===== src/rtl/pipelined_datapath_if.sv =====
// Operation and status bundle between the control unit (master) and the
// two-stage datapath (slave).
interface pipelined_datapath_if #(
   parameter int WIDTH  = 16,
   parameter int REG_AW = 3
);
   logic              in_valid;
   logic              rf_write;
   logic [REG_AW-1:0] rs_addr;
   logic [REG_AW-1:0] rt_addr;
   logic [REG_AW-1:0] rd_addr;
   logic [WIDTH-1:0]  imm_data;
   logic              imm_sel;
   logic [3:0]        alu_sel;
   logic              mem_read;
   logic              mem_write;
   logic [WIDTH-1:0]  r_top_data;
   logic [WIDTH-1:0]  read_data;
   logic              out_valid;
   logic              zero_flag;
   logic              pos_flag;
   logic              carry_flag;
   logic              ovf_flag;

   modport master (
      output in_valid, rf_write, rs_addr, rt_addr, rd_addr, imm_data, imm_sel,
             alu_sel, mem_read, mem_write,
      input  r_top_data, read_data, out_valid, zero_flag, pos_flag, carry_flag,
             ovf_flag
   );

   modport slave (
      input  in_valid, rf_write, rs_addr, rt_addr, rd_addr, imm_data, imm_sel,
             alu_sel, mem_read, mem_write,
      output r_top_data, read_data, out_valid, zero_flag, pos_flag, carry_flag,
             ovf_flag
   );
endinterface


===== src/rtl/pipelined_datapath.sv =====
// Two-stage (EX, WB) datapath: register file, ALU with flags, data memory.
// Define PIPELINED_DATAPATH_FWD_EN to forward the WB value into EX operands.
module pipelined_datapath #(
   parameter int WIDTH  = 16,
   parameter int REG_AW = 3,
   parameter int MEM_AW = 8
) (
   input logic                 clock,
   input logic                 reset,
   pipelined_datapath_if.slave bus
);
   localparam int NUM_REGS = 2**REG_AW;
   localparam int SH_W     = $clog2(WIDTH);

   typedef enum logic [3:0] {
      ALU_ADD, ALU_SUB, ALU_AND, ALU_OR, ALU_XOR, ALU_NOT, ALU_SLL, ALU_SRL,
      ALU_SRA, ALU_SLT, ALU_PASS_B, ALU_PASS_A
   } alu_op_e;

   typedef struct packed {
      logic              valid;
      logic              rf_write;
      logic [REG_AW-1:0] rd;
      logic [WIDTH-1:0]  result;
      logic [WIDTH-1:0]  store_data;
      logic              mem_read;
      logic              mem_write;
   } wb_t;

   logic [WIDTH-1:0] regs [NUM_REGS];
   logic [WIDTH-1:0] mem  [2**MEM_AW];
   wb_t              wb;

   logic [WIDTH-1:0]  wb_value;
   logic [MEM_AW-1:0] wb_addr;
   logic [WIDTH-1:0]  op_a, rt_val, op_b, alu_res;
   logic [WIDTH:0]    sum_ext, diff_ext;
   logic [SH_W-1:0]   shamt;
   logic              alu_carry, alu_ovf;

   assign wb_addr  = wb.result[MEM_AW-1:0];
   // A combined load+store is a store; its write-back value is the address.
   assign wb_value = (wb.mem_read && !wb.mem_write) ? mem[wb_addr] : wb.result;

`ifdef PIPELINED_DATAPATH_FWD_EN
   logic wb_fwd;
   assign wb_fwd = wb.valid && wb.rf_write;
   assign op_a   = (wb_fwd && wb.rd == bus.rs_addr) ? wb_value : regs[bus.rs_addr];
   assign rt_val = (wb_fwd && wb.rd == bus.rt_addr) ? wb_value : regs[bus.rt_addr];
`else
   assign op_a   = regs[bus.rs_addr];
   assign rt_val = regs[bus.rt_addr];
`endif

   assign op_b     = bus.imm_sel ? bus.imm_data : rt_val;
   assign shamt    = op_b[SH_W-1:0];
   assign sum_ext  = {1'b0, op_a} + {1'b0, op_b};
   assign diff_ext = {1'b0, op_a} + {1'b0, ~op_b} + {{WIDTH{1'b0}}, 1'b1};

   // NOTE: every always_comb output gets a default first so no path infers a latch.
   always_comb begin
      alu_res   = '0;
      alu_carry = 1'b0;
      alu_ovf   = 1'b0;
      case (bus.alu_sel)
         ALU_ADD: begin
            alu_res   = sum_ext[WIDTH-1:0];
            alu_carry = sum_ext[WIDTH];
            alu_ovf   = (op_a[WIDTH-1] == op_b[WIDTH-1]) && (alu_res[WIDTH-1] != op_a[WIDTH-1]);
         end
         ALU_SUB: begin
            alu_res   = diff_ext[WIDTH-1:0];
            alu_carry = diff_ext[WIDTH];
            alu_ovf   = (op_a[WIDTH-1] != op_b[WIDTH-1]) && (alu_res[WIDTH-1] != op_a[WIDTH-1]);
         end
         ALU_AND:    alu_res = op_a & op_b;
         ALU_OR:     alu_res = op_a | op_b;
         ALU_XOR:    alu_res = op_a ^ op_b;
         ALU_NOT:    alu_res = ~op_a;
         ALU_SLL:    alu_res = op_a << shamt;
         ALU_SRL:    alu_res = op_a >> shamt;
         ALU_SRA:    alu_res = $unsigned($signed(op_a) >>> shamt);
         ALU_SLT:    alu_res = {{(WIDTH-1){1'b0}}, $signed(op_a) < $signed(op_b)};
         ALU_PASS_B: alu_res = op_b;
         ALU_PASS_A: alu_res = op_a;
         default:    alu_res = '0;
      endcase
   end

   // NOTE: sequential state uses non-blocking assignments so every register samples pre-edge values.
   always_ff @(posedge clock or posedge reset) begin
      if (reset) begin
         wb             <= '0;
         bus.zero_flag  <= 1'b0;
         bus.pos_flag   <= 1'b0;
         bus.carry_flag <= 1'b0;
         bus.ovf_flag   <= 1'b0;
      end else begin
         wb.valid <= bus.in_valid;
         if (bus.in_valid) begin
            wb.rf_write    <= bus.rf_write;
            wb.rd          <= bus.rd_addr;
            wb.result      <= alu_res;
            wb.store_data  <= rt_val;
            wb.mem_read    <= bus.mem_read;
            wb.mem_write   <= bus.mem_write;
            bus.zero_flag  <= (alu_res == '0);
            bus.pos_flag   <= ~alu_res[WIDTH-1];
            bus.carry_flag <= alu_carry;
            bus.ovf_flag   <= alu_ovf;
         end
      end
   end

   always_ff @(posedge clock or posedge reset) begin
      if (reset) begin
         for (int i = 0; i < NUM_REGS; i++) regs[i] <= '0;
         bus.read_data <= '0;
         bus.out_valid <= 1'b0;
      end else begin
         bus.out_valid <= wb.valid;
         if (wb.valid && wb.rf_write)
            regs[wb.rd] <= wb_value;
         if (wb.valid && wb.mem_read && !wb.mem_write)
            bus.read_data <= wb_value;
      end
   end

   // NOTE: memory has no reset; a reset only cancels the pending store through wb.valid.
   always_ff @(posedge clock) begin
      if (wb.valid && wb.mem_write)
         mem[wb_addr] <= wb.store_data;
   end

   assign bus.r_top_data = regs[NUM_REGS-1];
endmodule


===== src/flat_wrapper.sv =====
// flat-port wrapper written by rule: the top's interface ports become plain ports
module pipelined_datapath_flat 
#(
   parameter int WIDTH  = 16,
   parameter int REG_AW = 3,
   parameter int MEM_AW = 8
)
  (clock, reset, bus_in_valid, bus_rf_write, bus_rs_addr, bus_rt_addr, bus_rd_addr, bus_imm_data, bus_imm_sel, bus_alu_sel, bus_mem_read, bus_mem_write, bus_r_top_data, bus_read_data, bus_out_valid, bus_zero_flag, bus_pos_flag, bus_carry_flag, bus_ovf_flag);
  pipelined_datapath_if #(.WIDTH(WIDTH), .REG_AW(REG_AW)) bus_i ();
  input logic clock;
  input logic reset;
  input wire logic [$bits(bus_i.in_valid)-1:0] bus_in_valid;
  input wire logic [$bits(bus_i.rf_write)-1:0] bus_rf_write;
  input wire logic [$bits(bus_i.rs_addr)-1:0] bus_rs_addr;
  input wire logic [$bits(bus_i.rt_addr)-1:0] bus_rt_addr;
  input wire logic [$bits(bus_i.rd_addr)-1:0] bus_rd_addr;
  input wire logic [$bits(bus_i.imm_data)-1:0] bus_imm_data;
  input wire logic [$bits(bus_i.imm_sel)-1:0] bus_imm_sel;
  input wire logic [$bits(bus_i.alu_sel)-1:0] bus_alu_sel;
  input wire logic [$bits(bus_i.mem_read)-1:0] bus_mem_read;
  input wire logic [$bits(bus_i.mem_write)-1:0] bus_mem_write;
  output wire logic [$bits(bus_i.r_top_data)-1:0] bus_r_top_data;
  output wire logic [$bits(bus_i.read_data)-1:0] bus_read_data;
  output wire logic [$bits(bus_i.out_valid)-1:0] bus_out_valid;
  output wire logic [$bits(bus_i.zero_flag)-1:0] bus_zero_flag;
  output wire logic [$bits(bus_i.pos_flag)-1:0] bus_pos_flag;
  output wire logic [$bits(bus_i.carry_flag)-1:0] bus_carry_flag;
  output wire logic [$bits(bus_i.ovf_flag)-1:0] bus_ovf_flag;
  assign bus_i.in_valid = bus_in_valid;
  assign bus_i.rf_write = bus_rf_write;
  assign bus_i.rs_addr = bus_rs_addr;
  assign bus_i.rt_addr = bus_rt_addr;
  assign bus_i.rd_addr = bus_rd_addr;
  assign bus_i.imm_data = bus_imm_data;
  assign bus_i.imm_sel = bus_imm_sel;
  assign bus_i.alu_sel = bus_alu_sel;
  assign bus_i.mem_read = bus_mem_read;
  assign bus_i.mem_write = bus_mem_write;
  assign bus_r_top_data = bus_i.r_top_data;
  assign bus_read_data = bus_i.read_data;
  assign bus_out_valid = bus_i.out_valid;
  assign bus_zero_flag = bus_i.zero_flag;
  assign bus_pos_flag = bus_i.pos_flag;
  assign bus_carry_flag = bus_i.carry_flag;
  assign bus_ovf_flag = bus_i.ovf_flag;
  pipelined_datapath #(.WIDTH(WIDTH), .REG_AW(REG_AW), .MEM_AW(MEM_AW)) u_core (.clock(clock), .reset(reset), .bus(bus_i));
endmodule

===== config.mk =====
export PLATFORM = ihp-sg13g2
export DESIGN_NAME = pipelined_datapath_flat
export DESIGN_NICKNAME = d
export VERILOG_FILES = /design/src/rtl/pipelined_datapath_if.sv /design/src/rtl/pipelined_datapath.sv /design/src/flat_wrapper.sv
export SDC_FILE = /design/constraint.sdc
export NUM_CORES = 2
export LEC_CHECK = 0
export BUFFER_PORTS_ARGS = -buffer_cell sg13g2_buf_2
export CAP_MARGIN = 20
export CORE_ASPECT_RATIO = 1.25
export CORE_UTILIZATION = 58
export CTS_CLUSTER_DIAMETER = 50
export DETAILED_ROUTE_END_ITERATION = 12
export PLACE_DENSITY = 0.78
export SLEW_MARGIN = 20
export SYNTH_ARGS = -nofsm -noshare
export SYNTH_HDL_FRONTEND = slang
export SYNTH_SLANG_ARGS = --single-unit
export TNS_END_PERCENT = 20

===== constraint.sdc =====
create_clock -name clock -period 4.49 [get_ports clock]
set_input_delay 0.6735 -clock clock [delete_from_list [all_inputs] [get_ports clock]]
set_output_delay 0.6735 -clock clock [all_outputs]
set_load 0.01 [all_outputs]

Word level (Yosys, flattened, before mapping)
Memory sizes are Yosys's and may differ from the RTL's.
Index checks and enable logic that the tools add are counted.

storage, ports and cells
  input port bits = 36
  memories kept = 1
  register bits = 188
  memory bits (writable) = 4096
  output and inout bits = 37

memories
  memory      words  bits a word  rd ports  clocked after memory_dff  write ports  RTL line                  source
  u_core.mem  256    16           1         0                         1            pipelined_datapath.sv:31  logic [WIDTH-1:0] mem [2**MEM_AW];

cells by class
  add/sub/neg operators = 3
  eq/ne operators = 15
  multiplexer cells = 16
  shift operators = 3
  $lt $le $gt $ge = 5
  reduce and logical (&&, ||, !) cells = 11
  bitwise logic cells = 9

operators by type and width
  cell                     number
  $pmux W16 S12            1
  $bwmux W128              1
  $mux W16                 7
  $bmux W16 S3             2
  $demux W16 S3            1
  $add A16 B16 Y17         2
  $not A16 Y16             2
  $add A17 B1 Y17 const B  1
  $and A16 B16 Y16         1
  $eq A4 B3 Y1 const B     4
  $eq A4 B4 Y1 const B     4
  $logic_not A16 Y1        1
  $lt A16 B16 Y1           1
  $or A16 B16 Y16          1
  $shl A16 B4 Y16          1
  $shr A16 B4 Y16          1
  $sshr A16 B4 Y16         1
  $xor A16 B16 Y16         1
  $ge A4 B4 Y1 const B     3
  $not A3 Y4               3
  $eq A4 B2 Y1 const B     2
  $logic_and A1 B1 Y1      8
  $eq A4 B1 Y1 const B     1
  $logic_not A4 Y1         1
  7 further kinds          11

Logic depth before layout (Yosys ltp)
  depth after elaboration = 11
  gate-level depth with buffers = 24

Worst setup path after synthesis
No wires, ideal clock.

  kind = in2reg
  from = input port bus_rt_addr[2]
  to = register u_core.bus.zero_flag (netlist name)
  arrival = 3.049 ns
  cell stages on the path = 24
  path slack = 1.312 ns
  path buffers = 9
  setup time = 0.129 ns
  cell sequence = buf_16 -> buf_16 -> buf_16 -> mux2_1 -> mux4_1 -> buf_4 -> a21o_1 -> buf_8 -> a22oi_1 -> buf_2 -> o21ai_1 -> buf_2 -> nand3_1 -> a22oi_1 -> buf_4 -> o21ai_1 -> a221oi_1 -> buf_2 -> or2_1 -> a221oi_1 -> or3_1 -> nor4_1 -> nand4_1 -> o21ai_1

on the way
  longest elaborated chain between the ends = 10
  elaborated cells on any way between the ends = 18
  those cells by class = add/sub (3); order compare (1); shift (3); mux (5); bitwise (5); reduce/logical (1)

RTL lines
  item                                              RTL line                   source
  from (decl)                                       flat_wrapper.sv:15         input wire logic [$bits(bus_i.rt_addr)-1:0] bus_rt_addr;
  $not A3 Y4 (not written as such) (*)              pipelined_datapath.sv:52   assign rt_val = regs[bus.rt_addr];
  $bmux W16 S3 (*)                                  pipelined_datapath.sv:52
  $mux W16 (not written as such) (*) (2 in series)  pipelined_datapath.sv:52
  $mux W16 (*)                                      pipelined_datapath.sv:55   assign op_b = bus.imm_sel ? bus.imm_data : rt_val;
  $not A16 Y16                                      pipelined_datapath.sv:58   assign diff_ext = {1'b0, op_a} + {1'b0, ~op_b} + {{WIDTH{1'b0}}, 1'b1};
  $add A16 B16 Y17                                  pipelined_datapath.sv:58
  $add A17 B1 Y17                                   pipelined_datapath.sv:58
  $pmux W16 S12 (*)                                 pipelined_datapath.sv:65   case (bus.alu_sel)
  $logic_not A16 Y1 (*)                             pipelined_datapath.sv:107  bus.zero_flag <= (alu_res == '0);

Mark *: on every way between the ends. The rest lies on a longest branch, timed or not. The select of a mux whose other input is x is not followed.
A chain may end at the register's enable or synchronous reset.

Final worst setup path
  from = register u_core.wb[18] (netlist bit)
  to = register u_core.regs[122] (netlist bit)

on the way
  longest elaborated chain between the ends = 3

RTL lines
  item                             RTL line                   source
  from (decl)                      pipelined_datapath.sv:32   wb_t wb;
  $mem_v2 Z256 W16                 n/a
  $mux W16                         pipelined_datapath.sv:43   assign wb_value = (wb.mem_read && !wb.mem_write) ? mem[wb_addr] : wb.result;
  $bwmux W128                      pipelined_datapath.sv:123  regs[wb.rd] <= wb_value;
  to (signal, indexed assignment)  pipelined_datapath.sv:123
  to (decl)                        pipelined_datapath.sv:30   logic [WIDTH-1:0] regs [NUM_REGS];

Every way passes these cells.

==> results_tabular.tex <==
\begin{tabular}{lr}
\hline
Metric & Value \\
\hline
\multicolumn{2}{l}{\textbf{Outcome}} \\
Outcome & complete, but fails checks \\
Violations in the final reports & fanout limit \\
\multicolumn{2}{l}{\textbf{Global routing}} \\
First-pass GRT wire length & 1,116,000 µm \\
Total gr overflow & 0 \\
Total track usage & 14.31\% \\
Via count of the first global-routing pass & 127,100 \\
Antenna violations before repair & 29 \\
Maximum number of pins on one net before global-route repair & 17 \\
\multicolumn{2}{l}{\textbf{Placed design}} \\
Post-placement worst setup slack & 0.3162 ns \\
Dpl hpwl & 596,000 µm \\
Number of buffers inserted by port buffering & 72 \\
Final weighted congestion in routability-driven placement & 0.5701 \\
\multicolumn{2}{l}{\textbf{Final layout}} \\
Layout area overhead & 19.26\% \\
Footprint of the flip-flops and latches & 209,900 µm² \\
Commonest cells after routing, fill and taps aside & 4,345 x sg13g2\_mux2\_1, 4,284 x sg13g2\_dfrbpq\_1, 4,096 x sg13g2\_tiehi \\
Final-layout fill cell count & 24,360 \\
Ratio of cells with drive above 1 in the final layout & between 6 and 7\% \\
Area used by multi-input combinational logic & 141,600 µm² \\
Commonest non-fill, non-tap cell in the layout & sg13g2\_mux2\_1 \\
Final-stage net count & 18,250 \\
\multicolumn{2}{l}{\textbf{Floorplanning}} \\
Number of standard-cell rows in the floorplan & 233 \\
Taps Inserted & 0 \\
Starting density of the core & 58.39\% \\
Die Outline Area & 684,800 µm² \\
Height of the chip & between 900 and 1000 µm \\
Number of ports placed on the die boundary & 73 \\
DIE WIDTH & $\sim$740 µm \\
CORE AREA & 623,600 µm² \\
\multicolumn{2}{l}{\textbf{Drt}} \\
Via count & roughly 120k \\
Avg WL per Cell & between 40 and 50 µm \\
Starting DRT DRC Count & just over 8,000 \\
DRT antenna net count & 0 \\
Number of detailed-routing iterations run before antenna repair & 5 \\
Final wirelength & 791,100 µm \\
Remaining design rule violation count & 0 \\
Ratio of routed vias to standard cells & between 6 and 7 \\
\multicolumn{2}{l}{\textbf{Logic synthesis}} \\
Synthesized area divided by synthesized cell count & about 28 µm² \\
Yosys warns & 1 \\
Yosys top cell by area & sg13g2\_dfrbpq\_1 \\
Cells after synthesis & 12,950 \\
Fraction of post-synthesis cell area in the top cell type by area & roughly 58\% \\
Area contributors post-synth & sg13g2\_dfrbpq\_1 58\%, sg13g2\_mux2\_1 22\%, sg13g2\_mux4\_1 14\% \\
Post-synthesis sequential area ratio & between 50\% and 60\% \\
Xor and xnor area share after synthesis & less than 1\% \\
Portion of netlist area occupied by mux cells & 35.65\% \\
Simple logic cell fraction of the synthesized area & under 10\% \\
Combinational family with the most area after synthesis & multiplexers \\
Post-Syn Area & 364,100 µm² \\
Count of different cell masters after synthesis & 35 \\
Flops \& latches, synth & 4,284 \\
Most used DFF post-synth & sg13g2\_dfrbpq\_1 \\
Synthesized-area fraction occupied by ao, oa, aoi and oai cells & roughly 1.2\% \\
\multicolumn{2}{l}{\textbf{Setup path}} \\
Top fanout value on the critical path & 8 \\
Arrival time of data at the critical path endpoint & 4.46 ns \\
Startpoint type of the worst setup path & flip-flop \\
Destination of the worst register-to-register timing path & u\_core.regs[122]\$\_DFFE\_PP0P\_ \\
Kind of critical path & flip-flop to flip-flop \\
Worst reg2reg path startpoint & u\_core.wb[18]\$\_DFFE\_PP0P\_ \\
Crit path required time & between 4 and 5 ns \\
Worst R2R Setup Slack & 0.42 ns \\
Kind of end point of the critical path & flip-flop \\
Logic depth of the worst register-to-register path & 13 \\
\multicolumn{2}{l}{\textbf{Clock tree}} \\
TritonCTS sink count & 4,284 \\
Num CTS Buffers & between 700 and 800 \\
Clock tree from TritonCTS & done \\
Number of buffers on the longest clock path & 4 \\
Worst skew pair latency & 0.53 ns \\
Clock-pin slew on the worst setup and hold paths & 0.02 ns \\
CTS HTree Levels & 7 \\
Number of buffers added for setup after CTS & 0 \\
Gates resized, CTS repair & 0 \\
Hold Buf Count CTS & 0 \\
Library cell used as clock root buffer & sg13g2\_buf\_16 \\
\multicolumn{2}{l}{\textbf{STA}} \\
Setup repair after global routing missed its margin & false \\
Max-slew violation total from the final report & 0 \\
Clock skew & 0.03095 ns \\
Minimum setup slack in the final design & 0.4183 ns \\
Period Utilization, post-route & between 90\% and 100\% \\
Final setup violation count & 0 \\
Minimum period implied by the final worst setup slack & slightly above 4 ns \\
Final Hold Vio Count & 0 \\
Tightest Pin Transition & roughly 1.1 ns \\
Timing-limited maximum frequency & approximately 250 MHz \\
Setup TNS & 0 ns \\
Worst hold margin & 0.2824 ns \\
Relative max-transition margin & $\sim$56\% \\
Number of max-fanout violations in the final report & 8 \\
\multicolumn{2}{l}{\textbf{Worst hold path}} \\
Source of the worst hold timing path & u\_core.bus.read\_data[6]\$\_DFFE\_PP0P\_ \\
Hold endpoint & u\_core.bus.read\_data[6]\$\_DFFE\_PP0P\_ \\
Worst Hold Path Cells & 2 \\
Worst Hold Class & flip-flop to flip-flop \\
\multicolumn{2}{l}{\textbf{Pwr}} \\
Leakage component of the power & 15,220 nW \\
Power per unit of standard cell area & 278.1 nW/µm² \\
Maximum vdd ir drop & 0.009746 V \\
\multicolumn{2}{l}{\textbf{Flow run}} \\
Max Cap Violations & 0 \\
\hline
\end{tabular}
[area by class of cell]
cell class	count	area share, %
Antenna cell	3	0.003760
Clock buffer	797	8.250
Tie cell	4096	6.846
Sequential cell	4284	48.33
Inverter	42	0.05265
Timing Repair Buffer	2073	3.724
Clock inverter	126	0.1855
Multi-Input combinational cell	7014	32.61
[where the power goes]
part	switching (mW)	total (mW)	internal [mW]
registers	1.51	57.1	55.6
clock network	12.4	38.0	25.6
logic	11.6	25.6	14.0
[per-stage QoR]
step                      total power, mW  instance area [µm²]  util [%]  cells
after floorplan                     76.20               393800         -  17050
after global placement              82.58               397500     63.75  17510
after detailed placement            82.72               397600     63.76  17510
after CTS                           120.3               434200     69.64  18430
after global routing                123.3               434200     69.64  18430
final                               120.8               434200     69.64  18440
[flip-flops by register name, summed over array words and instances, names as in the netlist]
name and flops:
u_core.bus.zero_flag 1, u_core.bus.carry_flag 1, u_core.bus.ovf_flag 1, u_core.bus.out_valid 1, u_core.bus.r_top_data 16, u_core.bus.pos_flag 1
u_core.regs 112, u_core.mem 4096, u_core.wb 39, u_core.bus.read_data 16
[cell usage after synthesis, types with 5 or more instances]
library cell / count
sg13g2_nor2_1: 221
sg13g2_a221oi_1: 23
sg13g2_a21oi_1: 124
sg13g2_buf_1: 1459
sg13g2_nor3_1: 45
sg13g2_o21ai_1: 125
sg13g2_nor2b_1: 39
sg13g2_and2_1: 58
sg13g2_and4_1: 5
sg13g2_xor2_1: 5
sg13g2_buf_4: 30
sg13g2_or2_1: 24
sg13g2_nand2b_1: 46
sg13g2_buf_2: 106
sg13g2_inv_1: 42
sg13g2_buf_8: 10
sg13g2_dfrbpq_1: 4284
sg13g2_nand2_1: 342
sg13g2_a22oi_1: 128
sg13g2_nand3_1: 43
sg13g2_mux2_1: 4345
sg13g2_nor4_1: 9
sg13g2_mux4_1: 1337
sg13g2_a21o_1: 20
sg13g2_and3_1: 7
sg13g2_nand4_1: 34
sg13g2_or3_1: 8
sg13g2_xnor2_1: 15
[critical path, stage by stage (launching register included)]
cell	delay (ns)
sg13g2_dfrbpq_1	0.43
sg13g2_buf_4	0.33
sg13g2_buf_4	0.16
sg13g2_buf_2	0.16
sg13g2_buf_1	0.25
sg13g2_buf_2	0.28
sg13g2_mux4_1	0.28
sg13g2_mux4_1	0.27
sg13g2_a22oi_1	0.34
sg13g2_nand4_1	0.48
sg13g2_nor3_1	0.30
sg13g2_buf_1	0.23
sg13g2_a21oi_1	0.20
sg13g2_mux2_1	0.18
[per-layer routing]
metal,global-route usage (%),wire length [µm]
Metal2,34.57,408500
Metal3,22.39,340000
Metal4,1.348,40630
Metal5,0.06899,2035
[worst max-delay path by stage]
stage	startpoint	to	slack [ns]	cells after the start
global route	u_core.wb[18]$_DFFE_PP0P_	u_core.regs[122]$_DFFE_PP0P_	0.07	13
global placement	u_core.wb[18]$_DFFE_PP0P_	u_core.regs[122]$_DFFE_PP0P_	0.27	13
floorplan	reset	u_core.bus.carry_flag$_DFFE_PP0P_	0.42	1
CTS	u_core.wb[18]$_DFFE_PP0P_	u_core.regs[122]$_DFFE_PP0P_	0.31	13
finish	u_core.wb[18]$_DFFE_PP0P_	u_core.regs[122]$_DFFE_PP0P_	0.42	13
detailed placement	u_core.wb[18]$_DFFE_PP0P_	u_core.regs[26]$_DFFE_PP0P_	0.32	13
[cell families (layout without fill, tap and decap cells)]
logic type	count (synthesis)	after routing
flops	4284	4284
xor+xnor	20	20
simple gates	890	890
mux	5683	5683
other cells	1	4099
buf+inv	1651	3038
compound gates	421	421
(Power assumes the default switching activity.)
